===== src/rtl/ps2_scancode_tx.sv =====
// PS/2 device-side scancode transmitter: make/break sequences as 11-bit frames.
// Ports: Clock, Reset (async high), KeyCode, KeyRelease, Send -> Busy, Done,
// PS2Clk, PS2Data. Macro PS2TX_EXTENDED_EN adds KeyExtended (E0 prefix).
module ps2_scancode_tx #(
  parameter int HALF_PERIOD = 2000,
  parameter int GAP_CYCLES  = 4000
) (
  input  logic       Clock,
  input  logic       Reset,
  input  logic [7:0] KeyCode,
  input  logic       KeyRelease,
`ifdef PS2TX_EXTENDED_EN
  input  logic       KeyExtended,
`endif
  input  logic       Send,
  output logic       Busy,
  output logic       Done,
  output logic       PS2Clk,
  output logic       PS2Data
);

  localparam logic [1:0] IDLE   = 2'd0;
  localparam logic [1:0] BIT_HI = 2'd1;
  localparam logic [1:0] BIT_LO = 2'd2;
  localparam logic [1:0] GAP    = 2'd3;

  localparam logic [15:0] HP_LAST  = 16'(HALF_PERIOD - 1);
  localparam logic [15:0] GAP_LAST = 16'(GAP_CYCLES - 1);
  localparam logic [7:0]  BRK      = 8'hF0;

  // start 0, data LSB first, odd parity, stop 1; bit 0 goes out first
  function automatic logic [10:0] frame_of(
    input logic [7:0] b
  );
    return {1'b1, ~^b, b, 1'b0};
  endfunction

  logic [1:0]  state, state_n;
  logic [15:0] cnt, cnt_n;
  logic [3:0]  bit_idx, bit_idx_n;
  logic [10:0] frame, frame_n;
  logic [15:0] pend, pend_n;
  logic [1:0]  npend, npend_n;
  logic        clk_q, clk_n;
  logic        dat_q, dat_n;
  logic        busy_q, busy_n;
  logic        done_q, done_n;

  logic        ext;
  logic        reject;
  logic        accept;
  logic [7:0]  first_b;
  logic [15:0] first_pend;
  logic [1:0]  first_n;

`ifdef PS2TX_EXTENDED_EN
  localparam logic [7:0] EXT = 8'hE0;
  assign ext    = KeyExtended;
  assign reject = (KeyCode == BRK) ||
                  (KeyCode == EXT);
`else
  assign ext    = 1'b0;
  assign reject = (KeyCode == BRK);
`endif

  assign accept = (state == IDLE) &&
                  Send && !reject;

  // Byte list: first byte goes straight into
  // the frame register, the rest wait in pend
  // (low byte next).
  always_comb begin
    first_b    = KeyCode;
    first_pend = 16'h0000;
    first_n    = 2'd0;
`ifdef PS2TX_EXTENDED_EN
    if (ext && KeyRelease) begin
      first_b    = EXT;
      first_pend = {KeyCode, BRK};
      first_n    = 2'd2;
    end else if (ext) begin
      first_b    = EXT;
      first_pend = {8'h00, KeyCode};
      first_n    = 2'd1;
    end else
`endif
    if (KeyRelease && !ext) begin
      first_b    = BRK;
      first_pend = {8'h00, KeyCode};
      first_n    = 2'd1;
    end
  end

  always_comb begin
    state_n   = state;
    cnt_n     = cnt + 16'd1;
    bit_idx_n = bit_idx;
    frame_n   = frame;
    pend_n    = pend;
    npend_n   = npend;
    clk_n     = clk_q;
    dat_n     = dat_q;
    busy_n    = busy_q;
    done_n    = 1'b0;
    unique case (1'b1)
      (state == IDLE): begin
        cnt_n  = 16'd0;
        clk_n  = 1'b1;
        dat_n  = 1'b1;
        busy_n = 1'b0;
        if (accept) begin
          state_n   = BIT_HI;
          bit_idx_n = 4'd0;
          frame_n   = frame_of(first_b);
          pend_n    = first_pend;
          npend_n   = first_n;
          dat_n     = 1'b0;
          busy_n    = 1'b1;
        end
      end
      (state == BIT_HI): begin
        if (cnt == HP_LAST) begin
          state_n = BIT_LO;
          cnt_n   = 16'd0;
          clk_n   = 1'b0;
        end
      end
      (state == BIT_LO): begin
        if (cnt == HP_LAST) begin
          cnt_n = 16'd0;
          clk_n = 1'b1;
          if (bit_idx == 4'd10) begin
            dat_n = 1'b1;
            if (npend != 2'd0) begin
              state_n = GAP;
              frame_n = frame_of(pend[7:0]);
              pend_n  = {8'h00, pend[15:8]};
              npend_n = npend - 2'd1;
            end else begin
              state_n = IDLE;
              busy_n  = 1'b0;
              done_n  = 1'b1;
            end
          end else begin
            // frame shifts so the live bit
            // is always at position 0
            state_n   = BIT_HI;
            bit_idx_n = bit_idx + 4'd1;
            frame_n   = {1'b1, frame[10:1]};
            dat_n     = frame[1];
          end
        end
      end
      (state == GAP): begin
        clk_n = 1'b1;
        dat_n = 1'b1;
        if (cnt == GAP_LAST) begin
          state_n   = BIT_HI;
          cnt_n     = 16'd0;
          bit_idx_n = 4'd0;
          dat_n     = frame[0];
        end
      end
      default: begin
        state_n = IDLE;
        cnt_n   = 16'd0;
      end
    endcase
  end

  always_ff @(posedge Clock or posedge Reset) begin
    if (Reset) begin
      state   <= IDLE;
      cnt     <= 16'd0;
      bit_idx <= 4'd0;
      frame   <= 11'h7FF;
      pend    <= 16'h0000;
      npend   <= 2'd0;
      clk_q   <= 1'b1;
      dat_q   <= 1'b1;
      busy_q  <= 1'b0;
      done_q  <= 1'b0;
    end else begin
      state   <= state_n;
      cnt     <= cnt_n;
      bit_idx <= bit_idx_n;
      frame   <= frame_n;
      pend    <= pend_n;
      npend   <= npend_n;
      clk_q   <= clk_n;
      dat_q   <= dat_n;
      busy_q  <= busy_n;
      done_q  <= done_n;
    end
  end

  assign PS2Clk  = clk_q;
  assign PS2Data = dat_q;
  assign Busy    = busy_q;
  assign Done    = done_q;

endmodule


===== config.mk =====
export PLATFORM = ihp-sg13g2
export DESIGN_NAME = ps2_scancode_tx
export DESIGN_NICKNAME = d
export VERILOG_FILES = /design/src/rtl/ps2_scancode_tx.sv
export SDC_FILE = /design/constraint.sdc
export NUM_CORES = 1
export LEC_CHECK = 0
export ABC_AREA = 1
export BUFFER_PORTS_ARGS = -buffer_cell sg13g2_buf_4
export CORE_ASPECT_RATIO = 0.6
export CORE_MARGIN = 20
export CORE_UTILIZATION = 40
export DETAILED_ROUTE_END_ITERATION = 6
export PLACE_DENSITY_LB_ADDON = 0.1
export SYNTH_ARGS = -nofsm -noshare
export SYNTH_HDL_FRONTEND = slang
export SYNTH_SLANG_ARGS = --single-unit

===== constraint.sdc =====
create_clock -name Clock -period 3.2 [get_ports Clock]
set_input_delay 0.64 -clock Clock [delete_from_list [all_inputs] [get_ports Clock]]
set_output_delay 0.64 -clock Clock [all_outputs]
set_load 0.03 [all_outputs]

=== Word-level counts from Yosys, hierarchy flattened ===
Cells that the tools add are included.

* Input port bits: 12
* Output and inout port bits: 4
* Memories: 0
* Flip-flop bits (word level): 55
* Bits in latches: 0
* Bits in writable memories: 0
* Memory bits (read-only): 0

* Equal/unequal tests: 16
* Shift operators: 0
* Muxes and demuxes: 50
* Bitwise gates (word level): 0
* Add/sub/neg operators: 3
* Div/mod/pow operators: 0
* Multipliers: 0
* Reduce and logical (&&, ||, !) cells: 19
* $lt $le $gt $ge: 0

{| class="wikitable"
|+ Operator list
! cell !! number
|-
| $mux W16 || 6
|-
| $pmux W16 S2 || 2
|-
| $mux W11 || 4
|-
| $pmux W11 S2 || 1
|-
| $mux W2 || 10
|-
| $add A16 B1 Y16 const B || 1
|-
| $eq A16 B11 Y1 const B || 1
|-
| $eq A16 B12 Y1 const B || 1
|-
| $mux W4 || 4
|-
| $mux W8 || 2
|-
| $reduce_xnor A8 Y1 || 2
|-
| $mux W1 || 15
|-
| $pmux W4 S3 || 1
|-
| $reduce_and A4 Y1 || 3
|-
| $reduce_and A5 Y1 || 2
|-
| $eq A8 B8 Y1 const B || 1
|-
| $ne A2 B1 Y1 const B || 4
|-
| $ne A2 B2 Y1 const B || 4
|-
| $pmux W2 S4 || 1
|-
| $pmux W1 S3 || 2
|-
| $reduce_bool A3 Y1 || 2
|-
| $add A4 B1 Y4 const B || 1
|-
| $eq A2 B2 Y1 const B || 2
|-
| $eq A4 B4 Y1 const B || 1
|-
| 12 further kinds || 15
|}

=== Logic depth before layout (Yosys ltp) ===
Gate-level depths: netlist of run 1.

* Depth after elaboration: 5
* Mapped depth: 11
* Depth with buffers taken out: 11

=== Least setup slack after synthesis of run 1 ===
Ideal clock, no wire load.

* Path kind: input-to-reg
* Start point: in KeyCode[3]
* End point: reg npend[0]
* Slack: 1.699 ns
* Path buffers: 2
* Data arrival time: 1.375 ns
* Cell stages on the path: 9
* Setup time: 0.126 ns
* Cell sequence: nor2_1 -> nand3b_1 -> o21ai_1 -> nand2_1 -> nand3_1 -> nor2b_1 -> buf_2 -> buf_8 -> o21ai_1

* Cells in the longest elaborated chain, start to end: 5

{| class="wikitable"
|+ RTL lines
! what !! line !! RTL
|-
| start, declared || 10 || <nowiki>input logic [7:0] KeyCode,</nowiki>
|-
| $eq A8 B8 Y1 || 63 || <nowiki>assign reject = (KeyCode == BRK);</nowiki>
|-
| $logic_not A1 Y1 || 67 || <nowiki>Send && !reject;</nowiki>
|-
| $logic_and A1 B1 Y1 || 67 ||
|-
| $ne A2 B2 Y1 (no source line) || -- ||
|-
| $reduce_and A5 Y1 (no source line) || -- ||
|-
| end signal, assigned || 189 || <nowiki>npend <= npend_n;</nowiki>
|-
| end, declared || 43 || <nowiki>logic [1:0] npend, npend_n;</nowiki>
|}

Every way passes these cells.
A chain may end at the register's enable or synchronous reset.

=== Final worst setup path of run 1 ===
* Start point: reg cnt[0]
* End point: reg pend[1]

* Cells in the longest elaborated chain, start to end: 3

{| class="wikitable"
|+ RTL lines
! what !! line !! RTL
|-
| start, declared || 39 || <nowiki>logic [15:0] cnt, cnt_n;</nowiki>
|-
| start signal, assigned || 185 || <nowiki>cnt <= cnt_n;</nowiki>
|-
| $eq A16 B11 Y1 || 129 || <nowiki>if (cnt == HP_LAST) begin</nowiki>
|-
| $ne A2 B2 Y1 (no source line) || -- ||
|-
| $reduce_and A5 Y1 (no source line) || -- ||
|-
| end signal, assigned || 188 || <nowiki>pend <= pend_n;</nowiki>
|-
| end, declared || 42 || <nowiki>logic [15:0] pend, pend_n;</nowiki>
|}

Every way passes these cells.

==> impl_metrics.py, run 1 <==
metrics = {
    "run_status": {
        "outcome": "completed",
    },
    "routing": {
        "wire_per_inst_um": 21.5,
        "antenna_left": 0,
        "wl_metal2_um": 3430,
        "viasPerCell": 5.75,
        "drc": 0,
        "metal3WireLength_um": 3990,
        "wl_metal4_um": 33,
        "drtIter0Drc": 61,
        "firstDrtPassIters": 4,
        "totalWireLength_um": 7450,
        "top_layer": "Metal4",
        "vias": 1996,
    },
    "timing": {
        "period_minus_slack_ps": 1650,
        "rsz0062_at_grt": "no",
        "final.setup_skew_ps": 5.83,
        "hold_viol": 0,
        "relSlewSlack": 0.870,
        "finalCritPeriodShare": 0.515,
        "setup_tns_ps": 0,
        "drv_fanout": 0,
        "setup_viol": 0,
        "max_freq_mhz": 607,
        "worstMarginPinSlew_ps": 327,
        "fin_hold_ws_ps": 284,
        "drv_slew": 0,
    },
    "synthesis": {
        "ys_types": 28,
        "synth_flop_cell": "dfrbpq_1",
        "synth_nets": 322,
        "synth_cells": 310,
        "yosysSeqAreaShare": 0.499,
        "ys_ff_latch": 46,
        "ys_warn_count": 1,
        "synth.cell_area_um2": 4510,
        "syn_area_per_cell_um2": 14.6,
    },
    "global_routing": {
        "grt_util_all_layers": 0.0505,
        "grt_pass1_vias": 2123,
        "grt_antenna_before_repair": 0,
        "grt-ovfl-total": 0,
        "grt_pass1_wl_um": 12200,
        "grt_max_degree": 9,
    },
    "placement": {
        "place_congestion": 0.453,
        "portBuffers": 15,
        "post-dp-hpwl_um": 5980,
    },
    "clock_network": {
        "cts-root-buf": "buf_4",
        "cts_resized": 0,
        "cts_tree": "done",
        "cts.sinks": 46,
        "numCtsBuffers": 9,
        "clk_latency_ps": 230,
        "hold_buffers": 0,
        "cts.clk_slew.worst_paths_ps": 50,
        "clock_path_buffers": 2,
        "htree_levels": 3,
        "postCtsSetupBuffers": 0,
    },
    "finish": {
        "antenna_cells": 0,
        "drive_above_1_share": 0.0951,
        "layout_common_cells": "dfrbpq_1 (46), nor2_1 (45), nand2_1 (45)",
        "syn_to_final_growth_pct": 8.92,
        "nets": 359,
        "fillers": 695,
        "final_common_cell": "dfrbpq_1",
    },
    "floorplanning": {
        "die_area_um2": 21700,
        "core_um2": 10900,
        "tap_cells": 0,
        "chipWidth_um": 177,
        "row_count": 21,
        "io_pins": 16,
        "initial_core_util": 0.416,
        "die_h_um": 122,
    },
    "setup_path": {
        "critical_path_class": "flop to flop",
        "endpoint": "pend[1]$_DFFE_PP0P_",
        "cp.required_ps": 3290,
        "critPathArrivalTime_ps": 1740,
        "startpoint": "cnt[0]$_DFF_PP0_",
        "cp-end-kind": "flop",
        "critical-path-top-delay-family": "simple AND/OR/NAND/NOR gates",
        "crit_slowest_cell": "dfrbpq_1",
        "ff2ff_path_depth": 10,
        "cpPeakStageDelay_ps": 210,
        "path_buf_inv": 1,
        "crit_cells": 10,
        "timing.rr.end": "pend[1]$_DFFE_PP0P_",
        "rr_startpoint": "cnt[0]$_DFF_PP0_",
        "crit_path_cell_trace": "nand3_1, nor2_2, nor2b_2, nand2_2, nand2_2, nand3_1, nor2b_1, buf_1, nand2_1, o21ai_1",
        "cp_max_fo": 8,
        "critPathLaunchType": "flop",
        "rrSetupSlack_ps": 1550,
    },
    "power": {
        "cellPowerDensity_nw_per_um2": 204,
        "ir_drop_v": 0.00300,
        "p_leak_nw": 384,
    },
    "worst_hold_path": {
        "hp-class": "flop to flop",
    },
    "job": {
        "drv_cap": 0,
    },
}
[how the worst min path moves through the flow]
| stage | cells after the start | startpoint | slack (ps) | to |
|---|---|---|---|---|
| final | 2 | npend[1]$_DFFE_PP0P_ | 280 | npend[1]$_DFFE_PP0P_ |
| after global routing | 2 | npend[1]$_DFFE_PP0P_ | 300 | npend[1]$_DFFE_PP0P_ |
| after global placement | 2 | npend[1]$_DFFE_PP0P_ | 270 | npend[1]$_DFFE_PP0P_ |
| after CTS | 2 | npend[1]$_DFFE_PP0P_ | 290 | npend[1]$_DFFE_PP0P_ |
| after detailed placement | 2 | npend[1]$_DFFE_PP0P_ | 280 | npend[1]$_DFFE_PP0P_ |
| after floorplan | 2 | npend[1]$_DFFE_PP0P_ | 250 | npend[1]$_DFFE_PP0P_ |
[final cells by class]
cell class	count	area, um^2	area share
clock buffers	9	131	0.0266
clock inverters	2	10.9	0.00221
inverters	39	212	0.0432
multi-input cells	221	1980	0.403
flip-flops and latches	46	2250	0.458
repair buffers	30	327	0.0664
[metal layers]
| layer | global-route usage | vias up |
|---|---|---|
| Metal5 | 0 | - |
| Metal4 | 0 | 0 |
| Metal3 | 0.0961 | 6 |
| Metal2 | 0.107 | 882 |
| Metal1 | - | 1108 |
[synthesized netlist by cell type, types with 2 or more instances]
cell      count  area [um^2]
and2_1        6         54.4
inv_1        39          212
nand2_2       4         43.5
nand2_1      45          327
a221oi_1      2         29.0
xnor2_1       9          131
nand4_1       2         21.8
nor2_2        3         32.7
o21ai_1      35          318
a21oi_1      11         99.8
buf_2         2         18.1
xor2_1        4         58.1
nor3_1       14          127
a22oi_1       4         43.4
nor4_1        2         21.8
nand3b_1      2         25.4
nand2b_1      9         81.6
buf_8         2         47.2
dfrbpq_1     46         2250
a21o_1        2         25.4
nor2b_1      11         99.8
nand3_1       6         54.4
nor2_1       45          327
[flip-flops by register name, indices dropped and copies added, names as in the netlist]
| register | flops |
|---|---|
| Done | 1 |
| frame | 10 |
| bit_idx | 4 |
| cnt | 16 |
| PS2Clk | 1 |
| npend | 2 |
| state | 2 |
| pend | 8 |
| PS2Data | 1 |
| Busy | 1 |
[worst reg2reg max path, stage by stage (launching register included)]
cell and delay [ps]:
dfrbpq_1 210, nand3_1 180, nor2_2 130, nor2b_2 150
nand2_2 90, nand2_2 60, nand3_1 140, nor2b_1 210
buf_1 210, nand2_1 80, o21ai_1 50
[cell families after synthesis]
group | Yosys count | share of synthesized area
buf+inv | 43 | 0.0615
xor+xnor | 13 | 0.0418
compound gates | 54 | 0.114
simple gates | 154 | 0.283
flops | 46 | 0.499
[per-stage QoR]
stage,power [mW],instances,utilization,setup WS (ps),cell area (um^2)
after floorplan,0.766,310,-,1550,4510
after global placement,0.781,336,0.440,1410,4780
after detailed placement,0.781,336,0.440,1360,4780
after CTS,1.01,347,0.453,1560,4920
after global routing,1.03,347,0.453,1350,4920
final,1.00,347,0.453,1550,4920
[where the power goes]
part	internal (mW)	switching (mW)
sequential	0.741	0
clock	0.105	0.125
combinational	0.0140	0.0167
Note: power is estimated with default switching activity, not from simulation.
==> run 2, diff against run 1 <==
Settings changed: ABC_AREA 1 to 0.
Clock period 3.2 ns to 1.7 ns, I/O delays scaled along.
==> run 2 against run 1 <==
  * Core utilization is 1.2 points higher
  * Critical path type unchanged
  * Flip-flop and latch count unchanged
  * Global-route usage is 0.13 points higher
  * Non-clock buffer count is 14 higher
==> impl_metrics.py, run 2 <==
metrics = {
    "timing": {
        "relSlewSlack": 0.893,
        "drv_fanout": 0,
        "worstMarginPinSlew_ps": 268,
        "period_minus_slack_ps": 1520,
        "setup_tns_ps": 0,
        "hold_viol": 0,
        "setup_viol": 0,
        "final.setup_skew_ps": 2.37,
        "drv_slew": 0,
        "max_freq_mhz": 659,
        "rsz0062_at_grt": "no",
        "worst_slack_ps": 184,
        "finalCritPeriodShare": 0.892,
    },
    "run_status": {
        "outcome": "completed",
    },
    "clock_network": {
        "cts-root-buf": "buf_8",
        "cts.sinks": 46,
        "cts.clk_slew.worst_paths_ps": 30,
        "htree_levels": 3,
        "hold_buffers": 0,
        "clk_latency_ps": 170,
        "cts_resized": 0,
        "cts_tree": "done",
        "clock_path_buffers": 2,
        "numCtsBuffers": 9,
        "postCtsSetupBuffers": 0,
    },
    "power": {
        "p_leak_nw": 393,
        "ir_drop_v": 0.00515,
        "cellPowerDensity_nw_per_um2": 423,
    },
    "worst_hold_path": {
        "holdPathStages": 2,
        "hp-class": "flop to flop",
    },
    "synthesis": {
        "synthDominantCellAreaShare": 0.483,
        "synth_nets": 298,
        "ys_types": 30,
        "synth_flop_cell": "dfrbpq_1",
        "synth_most_common_cell": "dfrbpq_1",
        "syn_area_per_cell_um2": 16.3,
        "ys_ff_latch": 46,
        "ys_top_cells_by_area": "dfrbpq_1 (48%), xnor2_1 (8.1%), o21ai_1 (5.2%)",
        "yosys.area_share.xor_xnor": 0.0995,
        "ys_warn_count": 1,
        "synthMuxAreaShare": 0.0470,
        "synth_compound_area_frac": 0.0945,
        "synth_comb_area_leader": "simple AND/OR/NAND/NOR gates",
        "yosysSeqAreaShare": 0.483,
        "synth_cells": 286,
        "synth.cell_area_um2": 4670,
        "synth_top_area_cell": "dfrbpq_1",
        "synth_simple_gate_area_frac": 0.207,
        "synth_common_cells": "dfrbpq_1 (46), nor2_1 (32), o21ai_1 (27)",
    },
    "routing": {
        "drtIter0Drc": 48,
        "wire_per_inst_um": 23.8,
        "vias": 1952,
        "totalWireLength_um": 7820,
        "firstDrtPassIters": 4,
        "viasPerCell": 5.95,
        "drc": 0,
        "antenna_left": 0,
    },
    "finish": {
        "nets": 340,
        "antenna_cells": 0,
        "reg_top3": "cnt x16, frame x10, pend x8",
        "largest_reg_flops": 16,
        "largest-register": "cnt",
        "fin_util": 0.465,
        "final_common_cell": "dfrbpq_1",
        "drive_above_1_share": 0.0884,
        "syn_to_final_growth_pct": 10.1,
        "layout_common_cells": "dfrbpq_1 (46), nor2_1 (32), inv_1 (28)",
    },
    "setup_path": {
        "cp_max_fo": 6,
        "cp.required_ps": 1750,
        "rrSetupSlack_ps": 180,
        "cp-end-kind": "flop",
        "ff2ff_path_depth": 7,
        "critical_path_class": "flop to flop",
        "critPathLaunchType": "flop",
        "critPathArrivalTime_ps": 1570,
    },
    "floorplanning": {
        "row_count": 21,
        "die_h_um": 124,
        "chipWidth_um": 179,
        "tap_cells": 0,
        "core_um2": 11000,
        "io_pins": 16,
        "die_area_um2": 22200,
        "initial_core_util": 0.422,
    },
    "global_routing": {
        "grt-ovfl-total": 0,
        "grt_pass1_vias": 2143,
        "grt_antenna_before_repair": 0,
        "grt_pass1_wl_um": 12800,
        "grt_util_all_layers": 0.0517,
        "grt_max_degree": 9,
    },
    "placement": {
        "place_congestion": 0.467,
        "post-dp-hpwl_um": 6160,
        "portBuffers": 15,
        "pre_cts_ws_ps": 187,
    },
    "job": {
        "drv_cap": 0,
    },
}
## run 2: cell count changes after synthesis, moves of 11 or more
cell     delta
nand2_1    -26
mux2_1     +11
xnor2_1    +17
inv_1      -13
nor2_1     -13
## run 2: cell families after synthesis
| logic type | Yosys count |
|---|---|
| DFF | 46 |
| xor gates and xnor gates | 32 |
| buffers and inverters | 39 |
| muxes | 12 |
| AOI/OAI and AO/OA | 47 |
| and+or+nand+nor | 110 |
## run 2: metrics by stage
stage | hold WS, ps | instances | instance area, um^2 | total power [mW]
2_1_floorplan | 246 | 286 | 4670 | 1.49
3_3_place_gp | 256 | 317 | 4920 | 1.52
3_5_place_dp | 263 | 317 | 4920 | 1.52
4_1_cts | 271 | 328 | 5140 | 2.20
5_1_grt | 285 | 328 | 5140 | 2.24
6_report | 265 | 328 | 5140 | 2.18
## run 2: area by class of cell
class | count | area, um^2
Fill cell | 662 | 5910
Sequential cell | 46 | 2250
Multi-Input combinational cell | 201 | 2090
Timing Repair Buffer | 44 | 432
Clock buffer | 9 | 212
Inverter | 26 | 142
Clock inverter | 2 | 10.9
## run 2: layer usage
metal	GRT usage	wire [um]	vias to the layer above
Metal2	0.0951	3370	857
Metal4	0	79	0
Metal5	0	0	-
Metal3	0.109	4380	15
Metal1	-	-	1080
## run 2: power breakdown
group	internal [mW]	switching (mW)	total, mW
logic	0.0382	0.0424	0.0806
registers	1.43	0.00291	1.43
clock network	0.392	0.270	0.663
total	1.86	0.315	2.18
## run 2: critical path, cell delays in order, from the launching register on
cell,delay (ps)
dfrbpq_1,200
nand4_1,270
nor4_2,180
nand3_1,180
nand2b_1,140
nand2_1,60
buf_1,180
mux2_1,200
## run 2: worst paths after layout
path                                 startpoint                    to
min in group asynchronous                 Reset  state[0]$_DFFE_PP0P_
max in group asynchronous                 Reset      cnt[8]$_DFF_PP0_
min reg2reg                npend[1]$_DFFE_PP0P_  npend[1]$_DFFE_PP0P_
min                        npend[1]$_DFFE_PP0P_  npend[1]$_DFFE_PP0P_
max                            cnt[7]$_DFF_PP0_  frame[0]$_DFFE_PP1P_
max reg2reg                    cnt[7]$_DFF_PP0_  frame[0]$_DFFE_PP1P_
==> run 3, diff against run 2 <==
Clock period 1.7 ns to 1.4 ns, I/O delays scaled along.
==> run 3 against run 2 <==
  * Power rose by 22%
  * Critical endpoint unchanged
  * Largest cell class unchanged
  * Maximum frequency rose by 12%
  * Register-to-register slack got worse by 140 ps
  * Critical path type unchanged
  * Combinational power rose by 23%
  * Global-route usage barely moved
  * Final cell count rose by 8.2%
  * Sequential share of layout area fell by 2.4 points
  * Clock power rose by 23%
  * Die area did not move
==> impl_metrics.py, run 3 (synthesis gave the netlist of run 2 again) <==
metrics = {
    "timing": {
        "drv_slew": 0,
        "hold_viol": 0,
        "finalCritPeriodShare": 0.966,
        "final.setup_skew_ps": 4.46,
        "worst_slack_ps": 47.8,
        "max_freq_mhz": 740,
        "period_minus_slack_ps": 1350,
        "rsz0062_at_grt": "yes",
        "setup_viol": 0,
        "worstMarginPinSlew_ps": 199,
        "relSlewSlack": 0.921,
        "drv_fanout": 0,
    },
    "placement": {
        "pre_cts_ws_ps": -15.3,
        "portBuffers": 15,
        "place_congestion": 0.466,
        "dp.cells": 333,
        "post-dp-hpwl_um": 6120,
    },
    "job": {
        "drv_cap": 0,
    },
    "power": {
        "p_leak_nw": 376,
        "cellPowerDensity_nw_per_um2": 487,
        "ir_drop_v": 0.00941,
        "design_power_total_mw": 2.65,
    },
    "floorplanning": {
        "initial_core_util": 0.422,
        "io_pins": 16,
        "core_um2": 11000,
        "die_area_um2": 22200,
        "row_count": 21,
        "tap_cells": 0,
        "die_h_um": 124,
        "chipWidth_um": 179,
    },
    "setup_path": {
        "critical_path_class": "flop to flop",
        "crit_path_cell_trace": "or4_1, nor4_2, nand3_1, nand2b_1, nand2_1, buf_4, mux2_1",
        "cp.required_ps": 1460,
        "critical-path-top-delay-family": "simple AND/OR/NAND/NOR gates",
        "path_buf_inv": 1,
        "startpoint": "cnt[12]$_DFF_PP0_",
        "critPathArrivalTime_ps": 1410,
        "critPathLaunchType": "flop",
        "cpPeakStageDelay_ps": 210,
        "cp-end-kind": "flop",
        "cp_max_fo": 6,
        "crit_slowest_cell": "or4_1",
        "rr_startpoint": "cnt[12]$_DFF_PP0_",
    },
    "finish": {
        "ff_latch_area_um2": 2260,
        "nets": 367,
        "largest_reg_flops": 16,
        "final_common_cell": "buf_1",
        "largest-register": "cnt",
        "antenna_cells": 0,
        "multi_input_area_um2": 2120,
        "syn_to_final_growth_pct": 16.7,
        "layout_common_cells": "buf_1 (47), dfrbpq_1 (45), nor2_1 (31)",
        "fillers": 658,
        "drive_above_1_share": 0.118,
        "reg_top3": "cnt x16, frame x10, pend x8",
        "fin_util": 0.493,
        "final_cells": 355,
    },
    "worst_hold_path": {
        "min-delay-start": "npend[1]$_DFFE_PP0P_",
        "hp-class": "flop to flop",
    },
    "routing": {
        "vias": 2082,
        "drc": 0,
        "drtIter0Drc": 47,
        "firstDrtPassIters": 4,
        "antenna_left": 0,
        "totalWireLength_um": 8090,
        "viasPerCell": 5.86,
        "wire_per_inst_um": 22.8,
    },
    "global_routing": {
        "grt_pass1_vias": 2193,
        "grt_antenna_before_repair": 0,
        "grt_max_degree": 9,
        "grt_pass1_wl_um": 12800,
        "grt-ovfl-total": 0,
        "grt_util_all_layers": 0.0514,
    },
    "clock_network": {
        "cts.sinks": 46,
        "clk_latency_ps": 180,
        "cts-root-buf": "buf_8",
        "clock_path_buffers": 2,
        "cts_tree": "done",
        "cts.clk_slew.worst_paths_ps": 30,
        "htree_levels": 3,
        "numCtsBuffers": 9,
    },
    "run_status": {
        "outcome": "completed",
    },
}
-- run 3: final timing paths --
| kind | to | slack, ps | depth (start not counted) |
|---|---|---|---|
| setup / recovery | frame[0]$_DFFE_PP1P_ | 50 | 7 |
| max in group asynchronous | cnt[14]$_DFF_PP0_ | 630 | 4 |
| min in group asynchronous | Done$_DFF_PP0_ | 420 | 2 |
| hold / removal | npend[1]$_DFFE_PP0P_ | 270 | 2 |
| setup reg to reg | frame[0]$_DFFE_PP1P_ | 50 | 7 |
| hold reg to reg | npend[1]$_DFFE_PP0P_ | 270 | 2 |
-- run 3: repair_timing --
action,in CTS,in global routing
setup endpoints to repair,17,32
setup buffers,1,10
hold buffers,0,0
endpoints found under the hold margin,0,0
gates resized for setup,1,9
pin swaps,2,15
-- run 3: worst register-to-register path: cells and delay by family, from the launching register on --
| kind | cells | stage delay, ps |
|---|---|---|
| buf+inv | 1 | 130 |
| flops | 1 | 190 |
| mux | 1 | 160 |
| simple gates | 5 | 760 |
-- run 3: power by group --
group	switching [mW]	total, mW	internal (mW)
clock network	0.336	0.813	0.476
registers	0.00360	1.74	1.73
logic	0.0506	0.0992	0.0486
total	0.390	2.65	2.26
-- run 3: stage by stage --
step                TNS, ps  instance area, um^2  hold WS, ps
floorplan                 0                 4670          246
global placement      -3.43                 5090          264
detailed placement     -101                 5090          257
CTS                       0                 5320          266
global route           -653                 5450          275
finish                    0                 5450          268
-- run 3: area by class of cell --
class	count	share of cell area
clock buffers	9	0.0390
clock inverters	2	0.00200
inverters	26	0.0260
multi-input cells	201	0.390
flip-flops and latches	46	0.414
repair buffers	71	0.129
-- run 3: layer usage --
layer | wire length (um) | GRT usage | vias to the layer above
Metal5 | 0 | 0 | -
Metal4 | 154 | 0 | 0
Metal3 | 4410 | 0.103 | 29
Metal2 | 3530 | 0.102 | 922
Metal1 | - | - | 1131
